===== config.mk =====
export PLATFORM = ihp-sg13g2
export DESIGN_NAME = tile_pixel_serializer
export DESIGN_NICKNAME = d
export VERILOG_FILES = /design/src/rtl/tile_pixel_serializer.sv
export SDC_FILE = /design/constraint.sdc
export NUM_CORES = 1
export LEC_CHECK = 0
export CELL_PAD_IN_SITES_DETAIL_PLACEMENT = 0
export CELL_PAD_IN_SITES_GLOBAL_PLACEMENT = 1
export CORE_MARGIN = 25
export CORE_UTILIZATION = 49
export CTS_CLUSTER_SIZE = 4
export DETAILED_ROUTE_END_ITERATION = 10
export DONT_BUFFER_PORTS = 1
export PLACE_DENSITY = 0.91
export SYNTH_ARGS = -nofsm -noshare
export SYNTH_HDL_FRONTEND = slang
export SYNTH_SLANG_ARGS = --single-unit

===== constraint.sdc =====
create_clock -name CLK_6M -period 1.6 [get_ports CLK_6M]
set_clock_uncertainty 0.1 [all_clocks]
set_input_delay 0.08 -clock CLK_6M [delete_from_list [all_inputs] [get_ports CLK_6M]]
set_output_delay 0.08 -clock CLK_6M [all_outputs]
set_load 0.02 [all_outputs]

===== src/rtl/tile_pixel_serializer.sv =====
// tile_pixel_serializer
//   Two-layer tile pixel serializer between the graphics ROM data bus and the
//   palette/priority stage. Each layer captures a ROM byte on its load strobe
//   into a hold register. The byte then moves to a shift stage, which presents
//   two 4-bit pixels on consecutive clocks. A mixer resolves transparency
//   (pixel 4'hF) and per-layer priority, and registers one colour index per
//   CLK_6M.
//
//   Handshake: HA2/HB2 are one-cycle load pulses with no back-pressure. GD and
//   ATTR_x are valid on the edge where the strobe is high. A byte that arrives
//   while hold is still occupied and not draining replaces the old byte and
//   raises OVF.
//
//   Ports
//     CLK_6M          pixel clock, posedge
//     RST             synchronous active-high reset
//     HA2 / HB2       layer A / B load strobes
//     GD[7:0]         ROM byte; [7:4] is the first pixel when unflipped
//     ATTR_A/ATTR_B   per-layer attribute, captured with the strobe
//     PRI_A/PRI_B     per-layer priority, used on the edge the pixel is mixed
//     FLIP            nibble-order reverse, sampled on hold->shift transfer
//     HBLANK          flushes the pipeline while high
//     PIX[11:0]       {attr, pixel} of the winning layer (12'hFFF when none)
//     OPAQUE          PIX carries an opaque pixel
//     SEL             winning layer, 0=A and 1=B
//     UNF / OVF       sticky underrun / overrun flags, cleared only by RST
//
//   Build option: define TILE_SERIALIZER_FLIP_EN to honour FLIP. If it is not
//   defined, FLIP is ignored and pixel order is always [7:4] then [3:0].
module tile_pixel_serializer (
  input  logic        CLK_6M,
  input  logic        RST,
  input  logic        HA2,
  input  logic        HB2,
  input  logic [7:0]  GD,
  input  logic [7:0]  ATTR_A,
  input  logic [7:0]  ATTR_B,
  input  logic [2:0]  PRI_A,
  input  logic [2:0]  PRI_B,
  input  logic        FLIP,
  input  logic        HBLANK,
  output logic [11:0] PIX,
  output logic        OPAQUE,
  output logic        SEL,
  output logic        UNF,
  output logic        OVF
);

  // Index 0 is layer A and index 1 is layer B throughout.
  logic [1:0][7:0] hold_data_q, hold_data_d;
  logic [1:0][7:0] hold_attr_q, hold_attr_d;
  logic [1:0]      hold_full_q, hold_full_d;
  logic [1:0][3:0] sh_first_q,  sh_first_d;
  logic [1:0][3:0] sh_second_q, sh_second_d;
  logic [1:0][7:0] sh_attr_q,   sh_attr_d;
  logic [1:0][1:0] sh_cnt_q,    sh_cnt_d;
  // A layer becomes active on its first capture after reset or HBLANK.
  // Underrun is only reported for active layers. This keeps an idle layer, or
  // the gap before the first byte of a line, from raising UNF.
  logic [1:0]      active_q,    active_d;
  logic [11:0]     pix_q,       pix_d;
  logic            opaque_q,    opaque_d;
  logic            sel_q,       sel_d;
  logic            unf_q,       unf_d;
  logic            ovf_q,       ovf_d;

  logic [1:0]      strobe;
  logic [1:0][7:0] attr_in;
  logic [1:0][3:0] cur_pix;
  logic [1:0][1:0] cnt_after;
  logic [1:0]      transfer;
  logic [1:0]      layer_op;
  logic            flip_eff;
  logic            b_wins;

`ifdef TILE_SERIALIZER_FLIP_EN
  assign flip_eff = FLIP;
`else
  logic unused_flip;
  assign unused_flip = FLIP;
  assign flip_eff    = 1'b0;
`endif

  assign strobe     = {HB2, HA2};
  assign attr_in[0] = ATTR_A;
  assign attr_in[1] = ATTR_B;

  always_comb begin
    hold_data_d = hold_data_q;
    hold_attr_d = hold_attr_q;
    hold_full_d = hold_full_q;
    sh_first_d  = sh_first_q;
    sh_second_d = sh_second_q;
    sh_attr_d   = sh_attr_q;
    sh_cnt_d    = sh_cnt_q;
    active_d    = active_q;
    unf_d       = unf_q;
    ovf_d       = ovf_q;
    cur_pix     = '1;
    cnt_after   = '0;
    transfer    = '0;
    layer_op    = '0;

    for (int i = 0; i < 2; i++) begin
      // A count of 2 presents the first pixel and a count of 1 the second.
      // An empty shift stage looks transparent to the mixer.
      if (sh_cnt_q[i] == 2'd2)      cur_pix[i] = sh_first_q[i];
      else if (sh_cnt_q[i] == 2'd1) cur_pix[i] = sh_second_q[i];
      else                          cur_pix[i] = 4'hF;
      layer_op[i]  = (sh_cnt_q[i] != 2'd0) && (cur_pix[i] != 4'hF);

      cnt_after[i] = (sh_cnt_q[i] != 2'd0) ? sh_cnt_q[i] - 2'd1 : 2'd0;
      // Refill overlaps the last pixel, so a byte every 2 cycles leaves no gap.
      transfer[i]  = hold_full_q[i] && (cnt_after[i] == 2'd0);

      if (transfer[i]) begin
        sh_first_d[i]  = flip_eff ? hold_data_q[i][3:0] : hold_data_q[i][7:4];
        sh_second_d[i] = flip_eff ? hold_data_q[i][7:4] : hold_data_q[i][3:0];
        sh_attr_d[i]   = hold_attr_q[i];
        sh_cnt_d[i]    = 2'd2;
        hold_full_d[i] = 1'b0;
      end else begin
        sh_cnt_d[i]    = cnt_after[i];
      end

      if (strobe[i]) begin
        hold_data_d[i] = GD;
        hold_attr_d[i] = attr_in[i];
        hold_full_d[i] = 1'b1;
        active_d[i]    = 1'b1;
        if (hold_full_q[i] && !transfer[i]) ovf_d = 1'b1;
      end

      if (active_q[i] && (sh_cnt_q[i] == 2'd0) && !hold_full_q[i]) unf_d = 1'b1;
    end

    // Mixer: B wins only if it is opaque and either A is transparent or B has
    // strictly higher priority. A priority tie goes to A.
    b_wins   = layer_op[1] && (!layer_op[0] || (PRI_B > PRI_A));
    pix_d    = 12'hFFF;
    opaque_d = 1'b0;
    sel_d    = 1'b0;
    if (b_wins) begin
      pix_d    = {sh_attr_q[1], cur_pix[1]};
      opaque_d = 1'b1;
      sel_d    = 1'b1;
    end else if (layer_op[0]) begin
      pix_d    = {sh_attr_q[0], cur_pix[0]};
      opaque_d = 1'b1;
    end

    // Blanking flushes the pipeline, ignores strobes and freezes the flags.
    if (HBLANK) begin
      hold_data_d = hold_data_q;
      hold_attr_d = hold_attr_q;
      hold_full_d = '0;
      sh_cnt_d    = '0;
      active_d    = '0;
      unf_d       = unf_q;
      ovf_d       = ovf_q;
      pix_d       = 12'hFFF;
      opaque_d    = 1'b0;
      sel_d       = 1'b0;
    end
  end

  always_ff @(posedge CLK_6M) begin
    if (RST) begin
      hold_data_q <= '0;
      hold_attr_q <= '0;
      hold_full_q <= '0;
      sh_first_q  <= '0;
      sh_second_q <= '0;
      sh_attr_q   <= '0;
      sh_cnt_q    <= '0;
      active_q    <= '0;
      pix_q       <= 12'hFFF;
      opaque_q    <= 1'b0;
      sel_q       <= 1'b0;
      unf_q       <= 1'b0;
      ovf_q       <= 1'b0;
    end else begin
      hold_data_q <= hold_data_d;
      hold_attr_q <= hold_attr_d;
      hold_full_q <= hold_full_d;
      sh_first_q  <= sh_first_d;
      sh_second_q <= sh_second_d;
      sh_attr_q   <= sh_attr_d;
      sh_cnt_q    <= sh_cnt_d;
      active_q    <= active_d;
      pix_q       <= pix_d;
      opaque_q    <= opaque_d;
      sel_q       <= sel_d;
      unf_q       <= unf_d;
      ovf_q       <= ovf_d;
    end
  end

  assign PIX    = pix_q;
  assign OPAQUE = opaque_q;
  assign SEL    = sel_q;
  assign UNF    = unf_q;
  assign OVF    = ovf_q;

endmodule

==> results of run 1 <==
## state kept, by name, indices dropped and copies added, names as in the netlist
name         flops
hold_full_q      2
sh_first_q       8
sh_cnt_q         4
SEL              1
OPAQUE           1
PIX             12
UNF              1
OVF              1
hold_data_q     16
active_q         2
sh_attr_q       16
hold_attr_q     16
sh_second_q      8
## cells in the mapped netlist (all sizes together)
cell	count
nor4	2
nand4	5
mux2	8
dfrbpq	88
nand2b	30
nand2	137
a21oi	71
nor2	9
tiehi	1
o21ai	8
nor2b	11
and3	1
and2	4
or2	2
a221oi	1
buf	21
inv	11
nand3	5
a22oi	6
nor3	1
## through the flow
stage               cells  hold WS (ps)
floorplan             509          74.5
global placement      508          58.3
detailed placement    508          58.8
CTS                   579          14.7
global route          586          29.5
finish                586          18.5
## routing by layer
layer   share of wire  up-vias  track usage  routed length (µm)
Metal1              -     1687            -                   -
Metal2           0.54     1383        0.165                7110
Metal3           0.44       53       0.0994                5880
Metal4          0.021        4     0.000623                 273
Metal5        0.00068        -            0                   9
## worst paths after layout
check / from / endpoint / slack, ps
worst max-delay path: hold_full_q[0] / sh_attr_q[4] / 110
worst min-delay path: HB2 / hold_attr_q[9] / 20
worst max register to register: hold_full_q[0] / sh_attr_q[4] / 110
worst min register to register: hold_data_q[8] / sh_second_q[4] / 200
## worst min-delay path, cell delays in order
cell and delay (ps):
nor2b_1 70, buf_1 150, nand2_1 70, a21oi_1 50
## kinds of logic (layout without fill, tap and decap cells)
kind of cell           after synthesis  count (layout)  share of synthesized area
buffers and inverters               32             109                     0.0320
AND/OR/NAND/NOR                    207             207                      0.232
AO/OA/AOI/OAI                       86              86                      0.111
other                                1              88                    0.00102
flip-flops                          88              88                      0.604
multiplexers                         8               8                     0.0203
## power by group
part | total (mW) | internal (mW) | switching [mW]
Sequential | 3.03 | 3.01 | 0.0264
Clock | 1.32 | 0.769 | 0.550
Combinational | 0.219 | 0.100 | 0.119
Total | 4.57 | 3.87 | 0.695
## final cells by class
cell class	instances	area share
Inverter	11	0.00666
Clock buffer	17	0.0436
Tie cell	88	0.0710
Clock inverter	8	0.00484
Timing Repair Buffer	73	0.106
Multi-Input combinational cell	301	0.289
Sequential cell	88	0.479
==> summary.log, run 1 <==
qor: grt.initial_antenna_violation_count 0
qor: sta.timing.max_slew.rel_slack 0.889
qor: clocking.clk_pin_slew_worst_paths 30 ps
qor: sta.drv_fanout 1
qor: clocking.clock_tree.root_cell buf_4
qor: flow_run.drv_cap 0
qor: sta.report.final.slew_viol_count 0
qor: setup_path.critical_path.cell_chain nor2b_1, buf_1, nand2_1, a21oi_1, dlygate4sd3_1
qor: yosys.synth-seq-cells 88
qor: routing.viasPerCell 5.34
qor: setup_path.worst-path-max-fanout 8
qor: power_and_ir_drop.fin_total_pwr 4.57 mW
qor: routing.drt_wl_total 13300 µm
qor: layout.total_area_of_multi_input_combinational_cells 2600 µm²
qor: setup_path.timing.critical_path.to_type flip-flop
qor: clocking.cts_tree built
qor: sta.fin_setup_tns 0 ps
qor: power_and_ir_drop.power_density 508 nW/µm²
qor: setup_path.timing.critical_path.required 1720 ps
qor: floorplanning.die_area 29200 µm²
qor: place.place.detailed.hpwl 9270 µm
qor: min_path.type_of_the_most_critical_hold_path in -> reg
qor: place.portBuffers 0
qor: floorplanning.placeable_core_area 14100 µm²
qor: clocking.tritoncts_num_sinks 88
qor: setup_path.worst_setup_start_kind flip-flop
qor: clocking.cts_hold_bufs 46
qor: yosys.post_synth_instance_area 7140 µm²
qor: yosys.syn-instance-count 422
qor: setup_path.path_length_in_cells_of_the_critical_path 5
qor: place.dp_worst_setup_slack 156 ps
qor: routing.drc 0
qor: place.detailed_place.area 7760 µm²
qor: layout.final_core_util 0.640
qor: grt.grt-ovfl-total 0
qor: clocking.htreeDepth 4
qor: yosys.fraction_of_the_yosys_area_taken_by_sequential_cells 0.604
qor: yosys.synth.largest_area_cell dfrbpq_1
qor: setup_path.critical-path-slowest-cell dlygate4sd3_1
qor: floorplanning.die_width 171 µm
qor: clocking.clock_path_buffers 2
qor: layout.area.sequential 4310 µm²
qor: sta.period_minus_slack 1490 ps
qor: setup_path.path_class reg -> reg
qor: layout.area_growth_synth_to_finish 25.9%
qor: layout.nets 616
qor: power_and_ir_drop.vdd_ir_drop_max 5660 µV
qor: grt.grt_use_total 0.0643
qor: power_and_ir_drop.p_leak 358 nW
qor: sta.final_critical_path_setup_slack 113 ps
qor: layout.layout.cells.most_common_list 137 x nand2_1, 88 x dfrbpq_1, 88 x tiehi, 71 x a21oi_1, 46 x dlygate4sd3_1
qor: routing.detail_route.iter0.violations 140
qor: clocking.total_cts_buffers 17
qor: setup_path.timing.reg2reg.worst_path_depth 5
qor: layout.final_layout_size_suffix_gt1_frac 0.0427
qor: clocking.cts_post_setup_buffers_inserted 0
qor: yosys.syn_avg_cell_area 16.9 µm²
qor: sta.final-setup-viol-count 0
qor: routing.post_drt_wl_per_cell 22.6 µm
qor: layout.final_cell_area 9000 µm²
qor: yosys.ys_types 23
qor: clocking.post_cts_resized 0
qor: routing.first_pass_iters 4
qor: grt.first_pass_grt_wire_length 20900 µm
qor: layout.layout.filler_cells 732
qor: yosys.synth.top_cell.area_share 0.604
qor: status.status finished, violations left
qor: clocking.worst_skew_pair.late_latency 340 ps
qor: sta.worst-slew-pin-transition 278 ps
qor: sta.timing_hold_violations_final 0
qor: floorplanning.start_util 0.508
qor: yosys.synth_top_cells_by_area dfrbpq_1 60%, nand2_1 14%, a21oi_1 9.0%, nand2b_1 3.8%, buf_1 2.0%
qor: place.globalplace.congestion 0.515
qor: setup_path.critical_path.max_stage_delay 380 ps
qor: floorplanning.dieHeight 171 µm
qor: floorplanning.nWellTaps 0
qor: sta.rsz0062_at_grt no
qor: grt.largest_net_degree_at_the_start_of_global_routing 46
qor: yosys.ys.warnings.count 1
qor: setup_path.timing.critical_path.arrival 1610 ps
qor: layout.final_common_cell nand2_1
qor: status.failed_checks max-fanout violations
qor: setup_path.critical_path.n_buffers_inverters 2
qor: min_path.whs_path_depth 4
qor: grt.number_of_global_route_vias_before_repair 3247
qor: routing.vias 3127
qor: routing.antenna_violating_nets_post_route 0
qor: sta.fmax 0.672 GHz
qor: setup_path.kind_of_cell_adding_the_most_delay_to_the_critical_path buffers and inverters
qor: sta.fin_crit_sh 0.929
qor: floorplanning.count_of_standard_cell_rows 31
qor: layout.insertedDiodeCount 0
qor: floorplanning.ioPinCount 52
No activity file was read; power rests on OpenSTA's default activity.
==> run 2: changes to the inputs <==
Settings changed: CORE_ASPECT_RATIO set to 1.4.
==> run 2 against run 1 <==
Compared with the run above: critical path depth rose by 1; cell count rose by 1.5%; sequential share of layout area fell by 2.5 points; the run still ends with max-fanout violations unresolved; die area rose by 0.59%; critical path type unchanged; sequential cell count did not move.
==> summary.log, run 2 (synthesis gave the netlist of run 1 again) <==
qor: status.status finished, violations left
qor: status.failed_checks max-fanout violations
qor: floorplanning.start_util 0.504
qor: routing.drc 0
qor: layout.area_growth_synth_to_finish 32.9%
qor: setup_path.worst_setup_start_kind flip-flop
qor: routing.detail_route.iter0.violations 123
qor: grt.largest_net_degree_at_the_start_of_global_routing 45
qor: power_and_ir_drop.clock_power_share 0.399
qor: layout.final_layout_size_suffix_gt1_frac 0.0454
qor: flow_run.drv_cap 0
qor: sta.fin_crit_sh 0.907
qor: grt.initial_antenna_violation_count 0
qor: routing.viasPerCell 5.43
qor: layout.leading_registers_by_flop_count hold_attr_q (16), hold_data_q (16), sh_attr_q (16)
qor: setup_path.worst_r2r_startpoint sh_cnt_q[3]
qor: place.portBuffers 0
qor: setup_path.setup.worst_path.start sh_cnt_q[3]
qor: grt.first_pass_grt_wire_length 20800 µm
qor: clocking.tritoncts_num_sinks 88
qor: clocking.cts_tree built
qor: grt.number_of_global_route_vias_before_repair 3318
qor: setup_path.timing.critical_path.arrival 1530 ps
qor: setup_path.timing.critical_path.to_type flip-flop
qor: floorplanning.nWellTaps 0
qor: clocking.clock_path_buffers 2
qor: power_and_ir_drop.power_density 572 nW/µm²
qor: setup_path.path_class reg -> reg
qor: layout.layout.filler_cells 672
qor: clocking.htreeDepth 4
qor: sta.final-setup-viol-count 0
qor: grt.grt_use_total 0.0636
qor: routing.first_pass_iters 4
qor: layout.insertedDiodeCount 0
qor: clocking.clk_pin_slew_worst_paths 30 ps
qor: place.globalplace.congestion 0.517
qor: layout.area.sequential 4310 µm²
qor: min_path.type_of_the_most_critical_hold_path in -> reg
qor: layout.layout.cells.most_common_list 137 x nand2_1, 88 x dfrbpq_1, 88 x tiehi, 71 x a21oi_1, 53 x dlygate4sd3_1
qor: sta.fin_setup_tns 0 ps
qor: power_and_ir_drop.vdd_ir_drop_max 6560 µV
qor: sta.timing_hold_violations_final 0
qor: place.place.detailed.hpwl 9510 µm
qor: power_and_ir_drop.swShare 0.148
qor: power_and_ir_drop.p_comb_frac 0.041
qor: sta.rsz0062_at_grt no
qor: routing.antenna_violating_nets_post_route 0
qor: power_and_ir_drop.cellInternalPower 4.63 mW
qor: sta.report.final.slew_viol_count 0
qor: floorplanning.count_of_standard_cell_rows 37
qor: sta.timing.max_slew.rel_slack 0.870
qor: floorplanning.die_width 152 µm
qor: floorplanning.placeable_core_area 14200 µm²
qor: floorplanning.die_area 29300 µm²
qor: setup_path.timing.critical_path.required 1680 ps
qor: clocking.worst_skew_pair.late_latency 290 ps
qor: power_and_ir_drop.p_leak 356 nW
qor: min_path.min-delay-start HBLANK
qor: layout.final_common_cell nand2_1
qor: sta.final_critical_path_setup_slack 148 ps
qor: sta.period_minus_slack 1450 ps
qor: sta.drv_fanout 1
qor: floorplanning.dieHeight 193 µm
qor: sta.worst-slew-pin-transition 325 ps
qor: sta.hold-worst-slack 1.75 ps
qor: power_and_ir_drop.switching_power 0.802 mW
qor: setup_path.worst-path-max-fanout 8
qor: clocking.cts_post_setup_buffers_inserted 0
qor: power_and_ir_drop.power.sequential.fraction 0.560
qor: clocking.total_cts_buffers 17
qor: floorplanning.ioPinCount 52
qor: layout.nets 625
qor: routing.drt_wl_total 13500 µm
qor: place.dp_worst_setup_slack 180 ps
qor: sta.fmax 0.689 GHz
qor: routing.vias 3229
qor: layout.total_area_of_multi_input_combinational_cells 2600 µm²
qor: routing.post_drt_wl_per_cell 22.6 µm
qor: clocking.clock_tree.root_cell buf_8
qor: grt.grt-ovfl-total 0
[run 2: repair_timing]
item                                   4_1_cts  5_1_grt
resized for setup                            0        1
endpoints found under the hold margin       77        8
hold buffers                                52        1
setup endpoints to repair                    0        2
[run 2: per-stage QoR]
step / cell area (µm²) / utilization / std cells / power [mW]
final: 9500 / 0.670 / 595 / 5.43
after CTS: 9420 / 0.665 / 586 / 5.45
after detailed placement: 7780 / 0.549 / 509 / 3.21
after global routing: 9500 / 0.670 / 595 / 5.57
after global placement: 7780 / 0.549 / 509 / 3.20
after floorplan: 7770 / - / 509 / 3.18
[run 2: area by class of cell]
cell class	count	area share
Clock buffer	17	0.0789
Tie cell	88	0.0673
Multi-Input combinational cell	301	0.274
Sequential cell	88	0.454
Timing Repair Buffer	82	0.115
Clock inverter	8	0.00459
Inverter	11	0.00630
[run 2: per-layer routing]
layer	wire, µm	track usage
Metal2	7330	0.170
Metal3	5410	0.0906
Metal4	726	0.00455
Metal5	0	0
[run 2: path summary, 6_finish.rpt]
path,end,slack (ps),cells past startpoint
max,PIX[11],150,6
min,OVF,2,3
min reg2reg,sh_attr_q[15],190,2
max reg2reg,PIX[11],150,6
[run 2: power by group through the flow]
stage,Sequential [mW],Combinational (mW),Clock (mW)
6_report,3.04,0.223,2.17
5_1_grt,3.04,0.249,2.28
4_1_cts,3.04,0.211,2.20
3_5_place_dp,3.07,0.140,0
3_3_place_gp,3.06,0.136,0
2_1_floorplan,3.05,0.126,0
[run 2: critical path, cell delays in order (launching register included)]
cell and delay (ps):
dfrbpq_1 240, nor2b_2 140, a22oi_1 180, nand3_1 180, o21ai_1 170, buf_8 160
mux2_1 160
==> run 3: changes to the inputs <==
Settings changed: CORE_ASPECT_RATIO 1.4 to 2.
==> run 3 against run 2 <==
Compared with the run above: the flow finishes with violations (negative hold slack, max-fanout violations); sequential power about the same; clock power barely moved; highest routed layer unchanged; register-to-register slack lost 40 ps; worst setup slack worse by 70 ps; largest power group unchanged; sequential share of layout area is 0.65 points lower; design area grew 1.5%; fmax shrank 4.6%; largest cell class unchanged; global-route usage barely moved; clock-buffer cell count unchanged; cell count up 1.3%; sequential cell count unchanged.
==> summary.log, run 3 (synthesis gave the netlist of run 1 again) <==
qor: status.status finished, violations left
qor: status.failed_checks negative hold slack, max-fanout violations
qor: routing.drt_wl_total 13400 µm
qor: floorplanning.nWellTaps 0
qor: setup_path.setup.reg_to_reg.worst_slack 110 ps
qor: sta.worst-slew-pin-transition 240 ps
qor: clocking.htreeDepth 4
qor: clocking.clk_pin_slew_worst_paths 30 ps
qor: sta.rsz0062_at_grt no
qor: routing.drc 0
qor: layout.leading_registers_by_flop_count hold_attr_q (16), hold_data_q (16), sh_attr_q (16)
qor: layout.insertedDiodeCount 0
qor: sta.hold-worst-slack -17.6 ps
qor: layout.layout.filler_cells 647
qor: layout.area_growth_synth_to_finish 34.9%
qor: setup_path.timing.critical_path.required 1680 ps
qor: sta.fin_crit_sh 0.951
qor: place.globalplace.congestion 0.540
qor: min_path.whs_path_depth 4
qor: clocking.cts_post_setup_buffers_inserted 0
qor: clocking.worst_skew_pair.late_latency 300 ps
qor: setup_path.worst_r2r_startpoint sh_cnt_q[3]
qor: setup_path.timing.critical_path.to_type flip-flop
qor: floorplanning.ioPinCount 52
qor: layout.layout.cells.most_common_list 137 x nand2_1, 88 x dfrbpq_1, 88 x tiehi, 71 x a21oi_1, 63 x dlygate4sd3_1
qor: routing.dr_wl_metal4 429 µm
qor: sta.timing_hold_violations_final 5
qor: routing.routedLengthmetal2 7890 µm
qor: layout.final_layout_size_suffix_gt1_frac 0.0464
qor: setup_path.setup.worst_path.start HB2
qor: min_path.holdPathEnd hold_data_q[12]
qor: setup_path.path_class in -> reg
qor: setup_path.timing.critical_path.arrival 1600 ps
qor: clocking.clock_tree.root_cell buf_8
qor: sta.report.final.slew_viol_count 0
qor: clocking.clock_path_buffers 2
qor: setup_path.timing.reg2reg.worst_path_depth 6
qor: layout.nets 633
qor: sta.period_minus_slack 1520 ps
qor: power_and_ir_drop.vdd_ir_drop_max 6130 µV
qor: grt.grt_use_total 0.0641
qor: floorplanning.placeable_core_area 14100 µm²
qor: power_and_ir_drop.power_density 566 nW/µm²
qor: setup_path.critical_path.max_stage_delay 430 ps
qor: setup_path.cpMostUsedCell dlygate4sd3_1
qor: flow_run.drv_cap 0
qor: min_path.type_of_the_most_critical_hold_path in -> reg
qor: setup_path.kind_of_cell_adding_the_most_delay_to_the_critical_path buffers and inverters
qor: layout.final_core_util 0.686
qor: routing.post_drt_wl_per_cell 22.2 µm
qor: sta.fin_setup_tns 0 ps
qor: grt.grt-ovfl-total 0
qor: place.portBuffers 0
qor: clocking.cts_tree built
qor: setup_path.rr_endpoint PIX[11]
qor: layout.final_common_cell nand2_1
qor: min_path.min-delay-start HBLANK
qor: grt.first_pass_grt_wire_length 20900 µm
qor: routing.antenna_violating_nets_post_route 0
qor: grt.initial_antenna_violation_count 0
qor: floorplanning.die_area 29900 µm²
qor: routing.viasPerCell 5.38
qor: floorplanning.count_of_standard_cell_rows 44
qor: sta.timing.max_slew.rel_slack 0.904
qor: clocking.tritoncts_num_sinks 88
qor: routing.first_pass_iters 4
qor: setup_path.critical-path-slowest-cell dlygate4sd3_1
qor: floorplanning.die_width 135 µm
qor: sta.fmax 0.657 GHz
qor: power_and_ir_drop.p_leak 344 nW
qor: floorplanning.start_util 0.508
qor: clocking.total_cts_buffers 17
qor: routing.detail_route.iter0.violations 152
qor: sta.drv_fanout 1
qor: grt.number_of_global_route_vias_before_repair 3255
qor: setup_path.worst-path-max-fanout 5
qor: sta.final-setup-viol-count 0
qor: routing.vias 3247
qor: setup_path.critical_path.cell_chain dlygate4sd3_1, nor2b_2, nand2_1, dlygate4sd3_1, a21oi_1, dlygate4sd3_1
qor: setup_path.critical_path.n_buffers_inverters 3
qor: place.place.detailed.hpwl 9570 µm
qor: floorplanning.dieHeight 221 µm
qor: setup_path.worst_setup_start_kind input pin
qor: grt.largest_net_degree_at_the_start_of_global_routing 37
qor: routing.wl_metal3 5100 µm
[run 3: cell types whose count changed in the layout (fill, tap and decap cells not counted), sizes merged]
| cell | delta |
|---|---|
| buf | -2 |
| dlygate4sd3 | +10 |
[run 3: worst register-to-register path, delay by kind of cell (launching register included)]
family,cells,stage delay (ps)
mux,1,190
simple gates,2,310
compound gates,2,330
buf+inv,1,220
flops,1,240
[run 3: final cells by class]
type / count / area [µm²] / area share
clock inverters: 8 / 43.5 / 0.00452
flip-flops and latches: 88 / 4310 / 0.447
multi-input cells: 301 / 2610 / 0.270
inverters: 11 / 59.9 / 0.00621
repair buffers: 90 / 1230 / 0.127
tie cells: 88 / 639 / 0.0663
clock buffers: 17 / 749 / 0.0778
[run 3: per-layer routing]
layer,GRT usage,share of wire
Metal4,0,0.032
Metal3,0.0863,0.38
Metal2,0.180,0.59
Metal5,0,0
[run 3: through the flow]
step | cell area [µm²] | instances | total power [mW] | worst slack, ps
2_1_floorplan | 7770 | 509 | 3.18 | 376
4_1_cts | 9570 | 596 | 5.47 | 16.3
5_1_grt | 9630 | 603 | 5.60 | 4.28
3_3_place_gp | 7750 | 508 | 3.20 | 175
3_5_place_dp | 7750 | 508 | 3.20 | 131
6_report | 9630 | 603 | 5.45 | 78.3
[run 3: timing repair]
| action | in CTS | in global routing |
|---|---|---|
| resized for setup | 0 | 3 |
| endpoints found under the hold margin | 75 | 0 |
| hold buffers | 63 | 0 |
| endpoints found under the setup margin | 0 | 4 |
[run 3: report_power, final]
part           total [mW]  switching (mW)  internal [mW]
sequential           3.04          0.0260           3.01
combinational       0.243           0.121          0.122
clock                2.17           0.661           1.51
[run 3: worst max-delay path by stage]
stage | end | slack, ps | cells after the start
after floorplan | PIX[10] | 380 | 5
after global placement | PIX[5] | 180 | 6
after detailed placement | PIX[7] | 130 | 6
after CTS | hold_full_q[1] | 20 | 4
after global routing | PIX[11] | 4 | 8
final | hold_data_q[9] | 80 | 6
